<file path="config.mk">
export PLATFORM = ihp-sg13g2
export DESIGN_NAME = load_store_unit
export DESIGN_NICKNAME = d
export VERILOG_FILES = /design/src/rtl/load_store_unit.sv
export SDC_FILE = /design/constraint.sdc
export NUM_CORES = 1
export LEC_CHECK = 0
export ABC_AREA = 1
export ABC_CLOCK_PERIOD_IN_PS = 6000
export BUFFER_PORTS_ARGS = -buffer_cell sg13g2_buf_2
export CORE_ASPECT_RATIO = 2
export CORE_MARGIN = 22
export CORE_UTILIZATION = 56
export CTS_CLUSTER_SIZE = 5
export DETAILED_ROUTE_END_ITERATION = 10
export PLACE_DENSITY = 0.88
export RECOVER_POWER = 100
export SYNTH_ARGS = -nofsm -noshare
export SYNTH_HDL_FRONTEND = slang
export SYNTH_SLANG_ARGS = --single-unit
</file>
<file path="constraint.sdc">
create_clock -name clk -period 6 [get_ports clk]
set_input_delay 1.2 -clock clk [delete_from_list [all_inputs] [get_ports clk]]
set_output_delay 1.2 -clock clk [all_outputs]
set_load 0.01 [all_outputs]
</file>
<file path="src/rtl/load_store_unit.sv">
// load_store_unit
//
// Memory-stage load/store engine that sits behind the execute ALU. It runs
// one data-memory transaction for each accepted load or store over a simple
// req/ready bus. Stores get byte-lane steering and write strobes. Loads get
// lane extraction plus sign or zero extension before the result goes to
// writeback. The core sequencer stays in MEMORY until done pulses.
//
// Parameters:
//   TIMEOUT_CYCLES  REQ cycles allowed without mem_ready before a bus fault (1..255)
//
// Optional build macro:
//   MISALIGN_TRAP_EN  when defined, a misaligned halfword or word access
//                     faults without a bus request. When undefined, the low
//                     address bits are ignored, which forces the access to
//                     natural alignment.
//
// Ports:
//   clk, rst            core clock, asynchronous active-high reset
//   start               core is in MEMORY; qualifies is_load / is_store
//   is_load, is_store   decoded op type (load wins if both are set)
//   funct3              RV32I size/sign code
//   address, rs2_val    effective address and store data
//   mem_req/we/addr/wdata/wstrb   bus request, held stable until mem_ready
//   mem_ready, mem_rdata          bus completion and read word
//   load_data           extended load result, held until the next accepted op
//   done                one-cycle completion pulse
//   busy                op in flight
//   fault               valid with done: timeout, illegal funct3 or misalignment

module load_store_unit #(
  parameter int TIMEOUT_CYCLES = 255
) (
  input  logic        clk,
  input  logic        rst,
  input  logic        start,
  input  logic        is_load,
  input  logic        is_store,
  input  logic [2:0]  funct3,
  input  logic [31:0] address,
  input  logic [31:0] rs2_val,
  output logic        mem_req,
  output logic        mem_we,
  output logic [31:0] mem_addr,
  output logic [31:0] mem_wdata,
  output logic [3:0]  mem_wstrb,
  input  logic        mem_ready,
  input  logic [31:0] mem_rdata,
  output logic [31:0] load_data,
  output logic        done,
  output logic        busy,
  output logic        fault
);

  typedef enum logic [1:0] {IDLE, REQ, DONE} state_t;

  localparam logic [7:0] TIMEOUT_LAST = 8'(TIMEOUT_CYCLES - 1);

  state_t      state;
  logic        op_load;
  logic [2:0]  op_funct3;
  logic [1:0]  op_off;
  logic [7:0]  wait_count;

  logic        new_op;
  logic        op_legal;
  logic        op_misaligned;
  logic [3:0]  new_wstrb;
  logic [31:0] new_wdata;
  logic [31:0] byte_shift;
  logic [31:0] half_shift;
  logic [31:0] ext_data;

  // Decode of the incoming op. This is only meaningful in IDLE.
  always_comb begin
    new_op        = start && (is_load || is_store);
    op_misaligned = 1'b0;
    if (is_load)
      op_legal = (funct3 != 3'b011) && (funct3 != 3'b110) && (funct3 != 3'b111);
    else
      op_legal = !funct3[2] && (funct3[1:0] != 2'b11);
`ifdef MISALIGN_TRAP_EN
    case (funct3[1:0])
      2'b01:   op_misaligned = address[0];
      2'b10:   op_misaligned = |address[1:0];
      default: op_misaligned = 1'b0;
    endcase
`endif
  end

  // Store lane steering. The data is replicated across every lane, so only
  // the strobes depend on the offset. Offset bits below the access size are
  // dropped, which gives natural alignment.
  always_comb begin
    new_wstrb = 4'b1111;
    new_wdata = rs2_val;
    case (funct3[1:0])
      2'b00: begin
        new_wstrb = 4'b0001 << address[1:0];
        new_wdata = {4{rs2_val[7:0]}};
      end
      2'b01: begin
        new_wstrb = 4'b0011 << {address[1], 1'b0};
        new_wdata = {2{rs2_val[15:0]}};
      end
      default: begin
        new_wstrb = 4'b1111;
        new_wdata = rs2_val;
      end
    endcase
  end

  // Load extraction from the word returned on the ready cycle.
  always_comb begin
    byte_shift = mem_rdata >> {op_off, 3'b000};
    half_shift = mem_rdata >> {op_off[1], 4'b0000};
    case (op_funct3)
      3'b000:  ext_data = {{24{byte_shift[7]}}, byte_shift[7:0]};
      3'b100:  ext_data = {24'h000000, byte_shift[7:0]};
      3'b001:  ext_data = {{16{half_shift[15]}}, half_shift[15:0]};
      3'b101:  ext_data = {16'h0000, half_shift[15:0]};
      default: ext_data = mem_rdata;
    endcase
  end

  always_ff @(posedge clk or posedge rst) begin
    if (rst) begin
      state      <= IDLE;
      op_load    <= 1'b0;
      op_funct3  <= 3'b000;
      op_off     <= 2'b00;
      wait_count <= 8'd0;
      mem_req    <= 1'b0;
      mem_we     <= 1'b0;
      mem_addr   <= 32'h0;
      mem_wdata  <= 32'h0;
      mem_wstrb  <= 4'b0000;
      load_data  <= 32'h0;
      done       <= 1'b0;
      busy       <= 1'b0;
      fault      <= 1'b0;
    end else begin
      case (state)
        IDLE: begin
          done <= 1'b0;
          if (new_op) begin
            op_load    <= is_load;
            op_funct3  <= funct3;
            op_off     <= address[1:0];
            wait_count <= 8'd0;
            load_data  <= 32'h0;
            busy       <= 1'b1;
            // Illegal or trapped accesses skip the bus entirely.
            if (!op_legal || op_misaligned) begin
              fault <= 1'b1;
              done  <= 1'b1;
              state <= DONE;
            end else begin
              fault     <= 1'b0;
              mem_req   <= 1'b1;
              mem_we    <= !is_load;
              mem_addr  <= {address[31:2], 2'b00};
              mem_wdata <= new_wdata;
              mem_wstrb <= is_load ? 4'b0000 : new_wstrb;
              state     <= REQ;
            end
          end
        end
        REQ: begin
          if (mem_ready) begin
            load_data <= op_load ? ext_data : 32'h0;
            mem_req   <= 1'b0;
            mem_we    <= 1'b0;
            mem_wstrb <= 4'b0000;
            done      <= 1'b1;
            state     <= DONE;
          end else if (wait_count == TIMEOUT_LAST) begin
            load_data <= 32'h0;
            fault     <= 1'b1;
            mem_req   <= 1'b0;
            mem_we    <= 1'b0;
            mem_wstrb <= 4'b0000;
            done      <= 1'b1;
            state     <= DONE;
          end else begin
            wait_count <= wait_count + 8'd1;
          end
        end
        DONE: begin
          done  <= 1'b0;
          busy  <= 1'b0;
          state <= IDLE;
        end
        default: begin
          state <= IDLE;
        end
      endcase
    end
  end

endmodule

</file>
==> results.toml, run 1 <==
[detailed_routing]
drt_iter0_markers = 434
postRouteAntennaNets = 0
drt-total-wl_um = 27800
wl_per_cell_um = 29.7
num_vias = 5619
dr.pass1.iters = 7
drc = 0
vias_per_cell = 6.01

[layout]
final_area_um2 = 14000
fillers = 831
syn_to_final_growth_pct = 29.4
final_cell_mix = "166 x nand2_1, 161 x buf_1, 119 x dfrbpq_1, 102 x buf_2, 60 x inv_1"
antenna_cells = 0
drive_gt1_share_pct = 19.4
utilization_pct = 73.9
regArea_um2 = 5830
multi_input_area_um2 = 4120
final_common_cell = "nand2_1"
final_cells = 935
nets = 1033

[sta]
slew_headroom_pct = 85.1
hold_viol_final = 0
rsz0062_at_grt = "no"
setup_viol = 0
slew_violations = 0
setup_slack_ns = 2.94
tightest_slew_ns = 0.375
finalSetupTns_ns = 0
hold_slack_ns = 0.288
fin_worst_skew_ns = 0.00754
finalCritPeriodShare_pct = 51.0
fmax_ghz = 0.327
final.min_clock_period_ns = 3.06
drv_fanout = 1

[floorplanning]
die-area_um2 = 34200
tap_cells = 0
row_count = 51
start_util_pct = 57.1
core-area_um2 = 18900
fp.dieW_um = 142
io_pins = 210
die_height_um = 240

[worst_setup_path]
crit_fanout = 8
worst_ep_required_time_ns = 6.23
regToRegStartpoint = "state[0]"
reg2reg_depth = 10
path_buf_inv = 6
worst_setup_path_end_kind = "flop"
cpMaxStageDelayCell = "nor2_1"
critPathLaunchType = "input pin"
r2r-end = "mem_wdata[29]"
cp_common_cell = "buf_1"
cpPeakStageDelay_ns = 0.27
critPathTopFamily = "buffers and inverters"
crit_chain = "buf_1 -> nor2_1 -> nor2b_1 -> nand2_1 -> nor2_1 -> buf_1 -> buf_1 -> buf_1 -> buf_1 -> buf_1 -> nor2_1 -> a21oi_1"
critical_path_class = "input pin to flop"
rrSetupSlack_ns = 3.82
crit_arrival_ns = 3.28

[power_and_ir_drop]
power.internal_mw = 2.60
power_frac_comb_pct = 23.1
irDropWorstVdd_mv = 2.69
seq_power_share_pct = 45.6
clkPwrFrac_pct = 31.3
power.density_nw_per_um2 = 253
p_leak_nw = 419
p_switching_uw = 931
power.total_mw = 3.53
switching_share_pct = 26.4

[clock_tree]
cts_tree = "done"
clockBufferDepth = 3
cts_sinks = 119
cts_buffers = 49
cts_setup_buffers = 0
clock_latency_ns = 0.36
ctsHoldBuffers = 0
htree_levels = 5
clk_pin_slew_ns = 0.02
cts.repair.resized = 0
root_buffer = "buf_8"

[outcome]
violations = "fanout limit"
status = "finished with violations"

[grt]
grt_pass1_wl_um = 40500
grt_antenna_before_repair = 0
grt.overflow.total = 0
track_usage_pct = 11.1
grt_pass1_vias = 5398
grt_max_degree = 17

[logic_synthesis]
synth_top_area_share_pct = 54.0
yosys_warnings = 1
synth_cells = 646
synth_cell_types = 28
yosysSeqAreaShare_pct = 54.0
synth_area_um2 = 10800
synth_top_area_cell = "dfrbpq_1"
synth.ff_latch_count = 119
ys_top_cells_by_area = "dfrbpq_1 54%, nand2_1 11%, mux2_1 7.9%, o21ai_1 4.5%, a21oi_1 3.2%"
avgSynthCellArea_um2 = 16.7

[min_path]
hp-class = "flop to flop"
min_to = "load_data[28]"
min_from = "load_data[28]"
hold_depth = 2

[placed_design]
dpl_cell_area_um2 = 12600
dp_cells = 877
place.gp.congestion = 0.638
portBuffers = 207
hpwl_um = 21900
place_ws_ns = 2.80

[flow_run]
cap_violations = 0
flip-flops by register name (all words and copies together), names as in the netlist:
| register | cells |
|---|---|
| mem_req | 1 |
| busy | 1 |
| load_data | 32 |
| op_off | 2 |
| wait_count | 8 |
| op_funct3 | 3 |
| state | 2 |
| mem_addr | 30 |
| mem_we | 1 |
| mem_wstrb | 4 |
| mem_wdata | 32 |
| op_load | 1 |
| fault | 1 |
| done | 1 |
worst reg2reg max path: stages, from the launching register on:
cell and delay [ns]:
dfrbpq_1 0.21, nor2_2 0.11, nand2_1 0.17, nor2_1 0.27
buf_1 0.25, buf_1 0.25, buf_1 0.23, buf_1 0.21
buf_1 0.20, nor2_1 0.07, a21oi_1 0.08
metal layers:
layer / global-route usage, % / wire, um / up-vias
Metal5: 0 / 17 / -
Metal4: 1.22 / 2150 / 4
Metal2: 28.1 / 13500 / 2570
Metal3: 16.5 / 12100 / 271
Metal1: - / - / 2774
power groups by stage:
stage                     Sequential [mW]  Combinational, mW  Clock [mW]
final                                1.61              0.815        1.11
after global routing                 1.63              0.894        1.15
after CTS                            1.61              0.871        1.11
after detailed placement             1.61              0.859           0
after global placement               1.61              0.838           0
after floorplan                      1.64              0.472           0
final cells by class:
cell class | count | share of cell area, %
sequential | 119 | 41.8
multi-input combinational | 435 | 29.5
timing repair buffer | 263 | 15.0
clock buffer | 49 | 10.8
inverter | 58 | 2.46
clock inverter | 9 | 0.351
tie | 2 | 0.104
Yosys cell counts:
cell type and instances:
nor2_1 31, a21oi_1 38, nor2_2 8, inv_1 49, nand2b_2 1, nor3_1 1, buf_2 6, nand2b_1 17
nor2b_1 5, tielo 1, nor2b_2 1, buf_1 10, dfrbpq_1 119, inv_4 5, nand3_1 32, buf_8 10
mux2_1 47, nand2_1 165, and2_1 1, nand2_2 10, inv_2 4, o21ai_1 54, nand4_1 1, a22oi_1 12
nand3b_1 3, buf_4 7, a21o_1 1, a21oi_2 7
logic make-up (layout without fill, tap and decap cells):
family / Yosys count / after routing / share of synthesized area (%)
AND/OR/NAND/NOR: 276 / 276 / 20.4
flip-flops: 119 / 119 / 54.0
AO/OA/AOI/OAI: 112 / 112 / 10.0
buffers and inverters: 91 / 379 / 7.55
multiplexers: 47 / 47 / 7.91
other: 1 / 2 / 0.0673
how the worst max path moves through the flow:
stage / start / end / slack (ns) / depth (start not counted)
after global placement: is_load / mem_wdata[28] / 2.87 / 12
after CTS: is_load / mem_wdata[29] / 3.13 / 12
after detailed placement: is_load / mem_wdata[31] / 2.80 / 12
final: is_load / mem_wdata[29] / 2.94 / 12
after global routing: is_load / mem_wdata[27] / 2.75 / 12
after floorplan: rst / busy / 2.55 / 1
No activity file was read; power rests on OpenSTA's default activity.
==> inputs of run 2 (changes only) <==
- ABC_CLOCK_PERIOD_IN_PS: 6000 -> 2800
- CORE_UTILIZATION: 56 -> 47
- PLACE_DENSITY: 0.88 -> 0.78
- clock period: 6 -> 2.8 ns (I/O delays scaled with it)
==> run 2 against run 1 <==
The run still ends with fanout limit unresolved. Routed wire length fell by 2.0%. Global-route usage fell by 1.6 points. Total power rose by 110%. Register-to-register slack got worse by 2.7 ns. First-iteration DRC count fell by 20%.
==> results.toml, run 2 (same netlist as run 1, synthesis figures left out) <==
[layout]
antenna_cells = 0
regArea_um2 = 5830
multi_input_area_um2 = 4120
fillers = 1231
reg_top3 = "load_data (32), mem_wdata (32), mem_addr (30)"
syn_to_final_growth_pct = 29.7
nets = 1038
final_cell_mix = "166 x nand2_1, 165 x buf_1, 119 x dfrbpq_1, 103 x buf_2, 60 x inv_1"
final_common_cell = "nand2_1"
drive_gt1_share_pct = 19.4

[sta]
fin_worst_skew_ns = 0.00632
drv_fanout = 1
setup_viol = 0
fmax_ghz = 0.534
slew_violations = 0
setup_slack_ns = 0.926
slew_headroom_pct = 87.0
finalCritPeriodShare_pct = 66.9
final.min_clock_period_ns = 1.87
hold_slack_ns = 0.286
finalSetupTns_ns = 0
hold_viol_final = 0
rsz0062_at_grt = "no"
tightest_slew_ns = 0.326

[power_and_ir_drop]
p_leak_nw = 632
power.total_mw = 7.53
power.density_nw_per_um2 = 538
irDropWorstVdd_mv = 6.66

[detailed_routing]
wl_per_cell_um = 29.0
num_vias = 5414
drt_iter0_markers = 348
drc = 0
drt-total-wl_um = 27300
postRouteAntennaNets = 0
dr.pass1.iters = 4
vias_per_cell = 5.76

[grt]
grt.overflow.total = 0
grt_pass1_vias = 5345
track_usage_pct = 9.49
grt_max_degree = 17
grt_pass1_wl_um = 39400
grt_antenna_before_repair = 0

[flow_run]
cap_violations = 0

[clock_tree]
htree_levels = 5
clock_latency_ns = 0.36
cts_setup_buffers = 0
clk_pin_slew_ns = 0.02
cts.repair.resized = 0
cts_tree = "done"
cts_sinks = 119
cts_buffers = 49
clockBufferDepth = 3
ctsHoldBuffers = 0
root_buffer = "buf_8"

[worst_setup_path]
crit_fanout = 7
crit_arrival_ns = 2.11
worst_ep_required_time_ns = 3.03
cpPeakStageDelay_ns = 0.22
critPathLaunchType = "input pin"
worst_setup_path_end_kind = "flop"
cp_common_cell = "buf_1"
crit_chain = "buf_1 -> nor2_1 -> nor2b_1 -> nand2_1 -> nor2_1 -> buf_1 -> buf_1 -> buf_1 -> buf_1 -> nor2_1 -> a21oi_1"
critical_path_class = "input pin to flop"
cpMaxStageDelayCell = "nand2_1"

[outcome]
status = "finished with violations"
violations = "fanout limit"

[floorplanning]
core-area_um2 = 22700
io_pins = 210
die-area_um2 = 39000
start_util_pct = 47.6
fp.dieW_um = 151
die_height_um = 258
tap_cells = 0
row_count = 56

[placed_design]
place.gp.congestion = 0.651
hpwl_um = 22200
portBuffers = 207
place_ws_ns = 0.793

[min_path]
hp-class = "flop to flop"
==> run 2: changes by cell type in the layout (fill, tap and decap cells not counted), sizes merged <==
cell,before,now
buf,312,317
==> run 2: power by group <==
group / internal (mW) / switching (mW)
Clock: 1.70 / 0.668
Combinational: 0.686 / 1.05
Sequential: 3.18 / 0.242
Total: 5.57 / 1.96
==> run 2: per-stage QoR <==
stage	cells	utilization [%]	instance area, um^2
3_5_place_dp	882	55.9	12700
2_1_floorplan	647	-	10800
3_3_place_gp	882	55.9	12700
5_1_grt	940	61.7	14000
6_report	940	61.7	14000
4_1_cts	940	62.7	14200
==> run 2: critical path, delay by kind of cell <==
family | cells | cell delay, ns
buffers and inverters | 5 | 0.89
AO/OA/AOI/OAI | 1 | 0.06
AND/OR/NAND/NOR | 5 | 0.60
==> run 2: final cells by class <==
| type | instances | area share (%) |
|---|---|---|
| sequential | 119 | 41.7 |
| clock buffer | 49 | 10.8 |
| timing repair buffer | 268 | 15.2 |
| multi-input combinational | 435 | 29.5 |
| clock inverter | 9 | 0.350 |
| inverter | 58 | 2.43 |
| tie | 2 | 0.104 |
==> run 2: final timing paths <==
kind	from	to	slack (ns)	cells after the start
worst min register to register	mem_we	mem_we	0.29	2
max in group asynchronous	rst	load_data[15]	1.53	5
worst min-delay path	mem_we	mem_we	0.29	2
min in group asynchronous	rst	load_data[5]	0.50	2
worst max register to register	wait_count[1]	load_data[10]	1.12	11
worst max-delay path	is_load	mem_wdata[7]	0.93	11
==> run 2: routing by layer <==
metal | track usage (%) | wire length [um] | vias up
Metal1 | - | - | 2780
Metal2 | 23.3 | 12700 | 2429
Metal3 | 15.0 | 12800 | 203
Metal4 | 0.566 | 1740 | 2
Metal5 | 0 | 14 | -
==> inputs of run 3 (changes only) <==
- ABC_AREA: 1 -> 0
- ABC_CLOCK_PERIOD_IN_PS: 2800 -> 1750
- CORE_UTILIZATION: 47 -> 52
- PLACE_DENSITY: 0.78 -> 0.83
- clock period: 2.8 -> 1.75 ns (I/O delays scaled with it)
==> run 3 against run 2 <==
The run still ends with fanout limit unresolved. Worst setup slack lost 0.71 ns. Total power increased by 46%. Non-clock buffer count grew 14. Sequential cell count did not move. Design area decreased by 1.9%. Synthesized cell count is 17% lower. Critical path type is now flop to flop. Largest power group unchanged.
==> results.toml, run 3 <==
[clock_tree]
clock_latency_ns = 0.36
clk_pin_slew_ns = 0.02
root_buffer = "buf_8"
cts_tree = "done"
cts.repair.resized = 0
cts_buffers = 49
htree_levels = 5
cts_setup_buffers = 0
ctsHoldBuffers = 0
cts_sinks = 119
clockBufferDepth = 3

[detailed_routing]
vias_per_cell = 6.38
num_vias = 5350
drt-total-wl_um = 27300
dr.pass1.iters = 5
wl_per_cell_um = 32.6
drt_iter0_markers = 338
postRouteAntennaNets = 0
drc = 0

[logic_synthesis]
synth_cell_types = 31
synth_top_flop_cell = "dfrbpq_1"
avgSynthCellArea_um2 = 19.4
synth.top_cells.by_count = "119 x dfrbpq_1, 74 x nand2_1, 71 x mux2_1"
yosys_warnings = 1
synth_top_area_share_pct = 55.8
synth_top_area_cell = "dfrbpq_1"
synth_area_um2 = 10400
synth.ff_latch_count = 119
yosysSeqAreaShare_pct = 55.8
synth_cells = 539
ys_top_cells_by_area = "dfrbpq_1 56%, mux2_1 12%, o21ai_1 5.6%, nand2_1 5.1%, a21oi_1 4.6%"
yosysMostFrequentCell = "dfrbpq_1"

[floorplanning]
die-area_um2 = 35200
die_height_um = 244
io_pins = 210
start_util_pct = 53.2
tap_cells = 0
row_count = 52
core-area_um2 = 19600
fp.dieW_um = 144

[grt]
grt_antenna_before_repair = 0
grt_pass1_wl_um = 40500
grt_max_degree = 17
grt.overflow.total = 0
grt_pass1_vias = 5397
track_usage_pct = 10.6

[layout]
nets = 936
final_common_cell = "buf_1"
final_area_um2 = 13700
syn_to_final_growth_pct = 31.5
reg_top3 = "load_data (32), mem_wdata (32), mem_addr (30)"
final_cell_mix = "174 x buf_1, 119 x dfrbpq_1, 105 x buf_2, 74 x nand2_1, 71 x mux2_1"
drive_gt1_share_pct = 19.1
antenna_cells = 0

[power_and_ir_drop]
irDropWorstVdd_mv = 13.9
clkPwrFrac_pct = 34.5
p_leak_nw = 466
power.density_nw_per_um2 = 798
switching_share_pct = 23.2
power.internal_mw = 8.41
seq_power_share_pct = 46.6
power_frac_comb_pct = 18.9
p_switching_mw = 2.54

[worst_setup_path]
crit_arrival_ns = 1.78
path_buf_inv = 2
worst_ep_required_time_ns = 1.99
worst_setup_path_end_kind = "flop"
critPathLaunchType = "flop"
crit_chain = "nor3_1 -> nor2b_1 -> buf_8 -> buf_1 -> mux2_1"
critPathTopFamily = "simple AND/OR/NAND/NOR gates"
cpMaxStageDelayCell = "nor2b_1"
critical_path_class = "flop to flop"
cpPeakStageDelay_ns = 0.40
crit_fanout = 7

[outcome]
violations = "fanout limit"
status = "finished with violations"

[sta]
tightest_slew_ns = 0.450
finalCritPeriodShare_pct = 87.9
fin_worst_skew_ns = 0.00983
slew_violations = 0
rsz0062_at_grt = "no"
setup_viol = 0
drv_fanout = 1
fmax_ghz = 0.650
final.min_clock_period_ns = 1.54
hold_viol_final = 0
slew_headroom_pct = 82.0
finalSetupTns_ns = 0

[placed_design]
hpwl_um = 22000
place.gp.congestion = 0.635
portBuffers = 207
dpl_cell_area_um2 = 12400

[min_path]
hp-class = "input pin to flop"

[flow_run]
cap_violations = 0
## run 3: cells by family after synthesis
logic type      after synthesis  synth area share, %
compound gates              145                 13.9
mux                          71                 12.3
flops                       119                 55.8
buf+inv                      57                 6.05
xor+xnor                      6                0.834
other cells                   1               0.0695
simple gates                140                 11.0
## run 3: power by group through the flow
| stage | Clock [mW] | Sequential (mW) | Combinational [mW] |
|---|---|---|---|
| final | 3.78 | 5.11 | 2.07 |
| after CTS | 3.81 | 5.13 | 2.24 |
| after global routing | 3.96 | 5.18 | 2.25 |
| after detailed placement | 0 | 5.14 | 2.22 |
| after floorplan | 0 | 5.19 | 1.11 |
| after global placement | 0 | 5.12 | 2.15 |
## run 3: per-stage QoR
stage	std cells	hold slack [ns]	util, %	setup WS (ns)	power, mW
after floorplan	540	0.272	-	0.149	6.30
after global placement	780	0.271	63.3	0.249	7.26
after detailed placement	780	0.276	63.3	0.185	7.36
after CTS	838	0.148	71.2	0.254	11.2
after global routing	838	0.122	70.0	0.0843	11.4
final	838	0.176	70.0	0.212	11.0
## run 3: final timing paths
path                               from            end  slack [ns]  depth (start not counted)
min in group asynchronous           rst  mem_wdata[20]        0.35                          2
setup reg to reg               state[1]   mem_addr[20]        0.21                          5
setup / recovery               state[1]   mem_addr[20]        0.21                          5
hold reg to reg            load_data[3]   load_data[3]        0.28                          2
hold / removal              address[13]   mem_addr[13]        0.18                          2
max in group asynchronous           rst         mem_we        0.84                          4
## run 3: per-layer routing
| metal | vias up | GRT usage (%) | wire length, um |
|---|---|---|---|
| Metal5 | - | 0 | 7 |
| Metal4 | 6 | 1.57 | 1840 |
| Metal3 | 222 | 15.4 | 11900 |
| Metal2 | 2547 | 27.3 | 13600 |
| Metal1 | 2575 | - | - |
## run 3: layout make-up
type / count / area [um^2]
clock buffer: 49 / 1500
clock inverter: 9 / 49.0
fill: 958 / 5890
inverter: 15 / 81.6
multi-input combinational: 362 / 3960
sequential: 119 / 5830
tie: 2 / 14.5
timing repair buffer: 282 / 2290
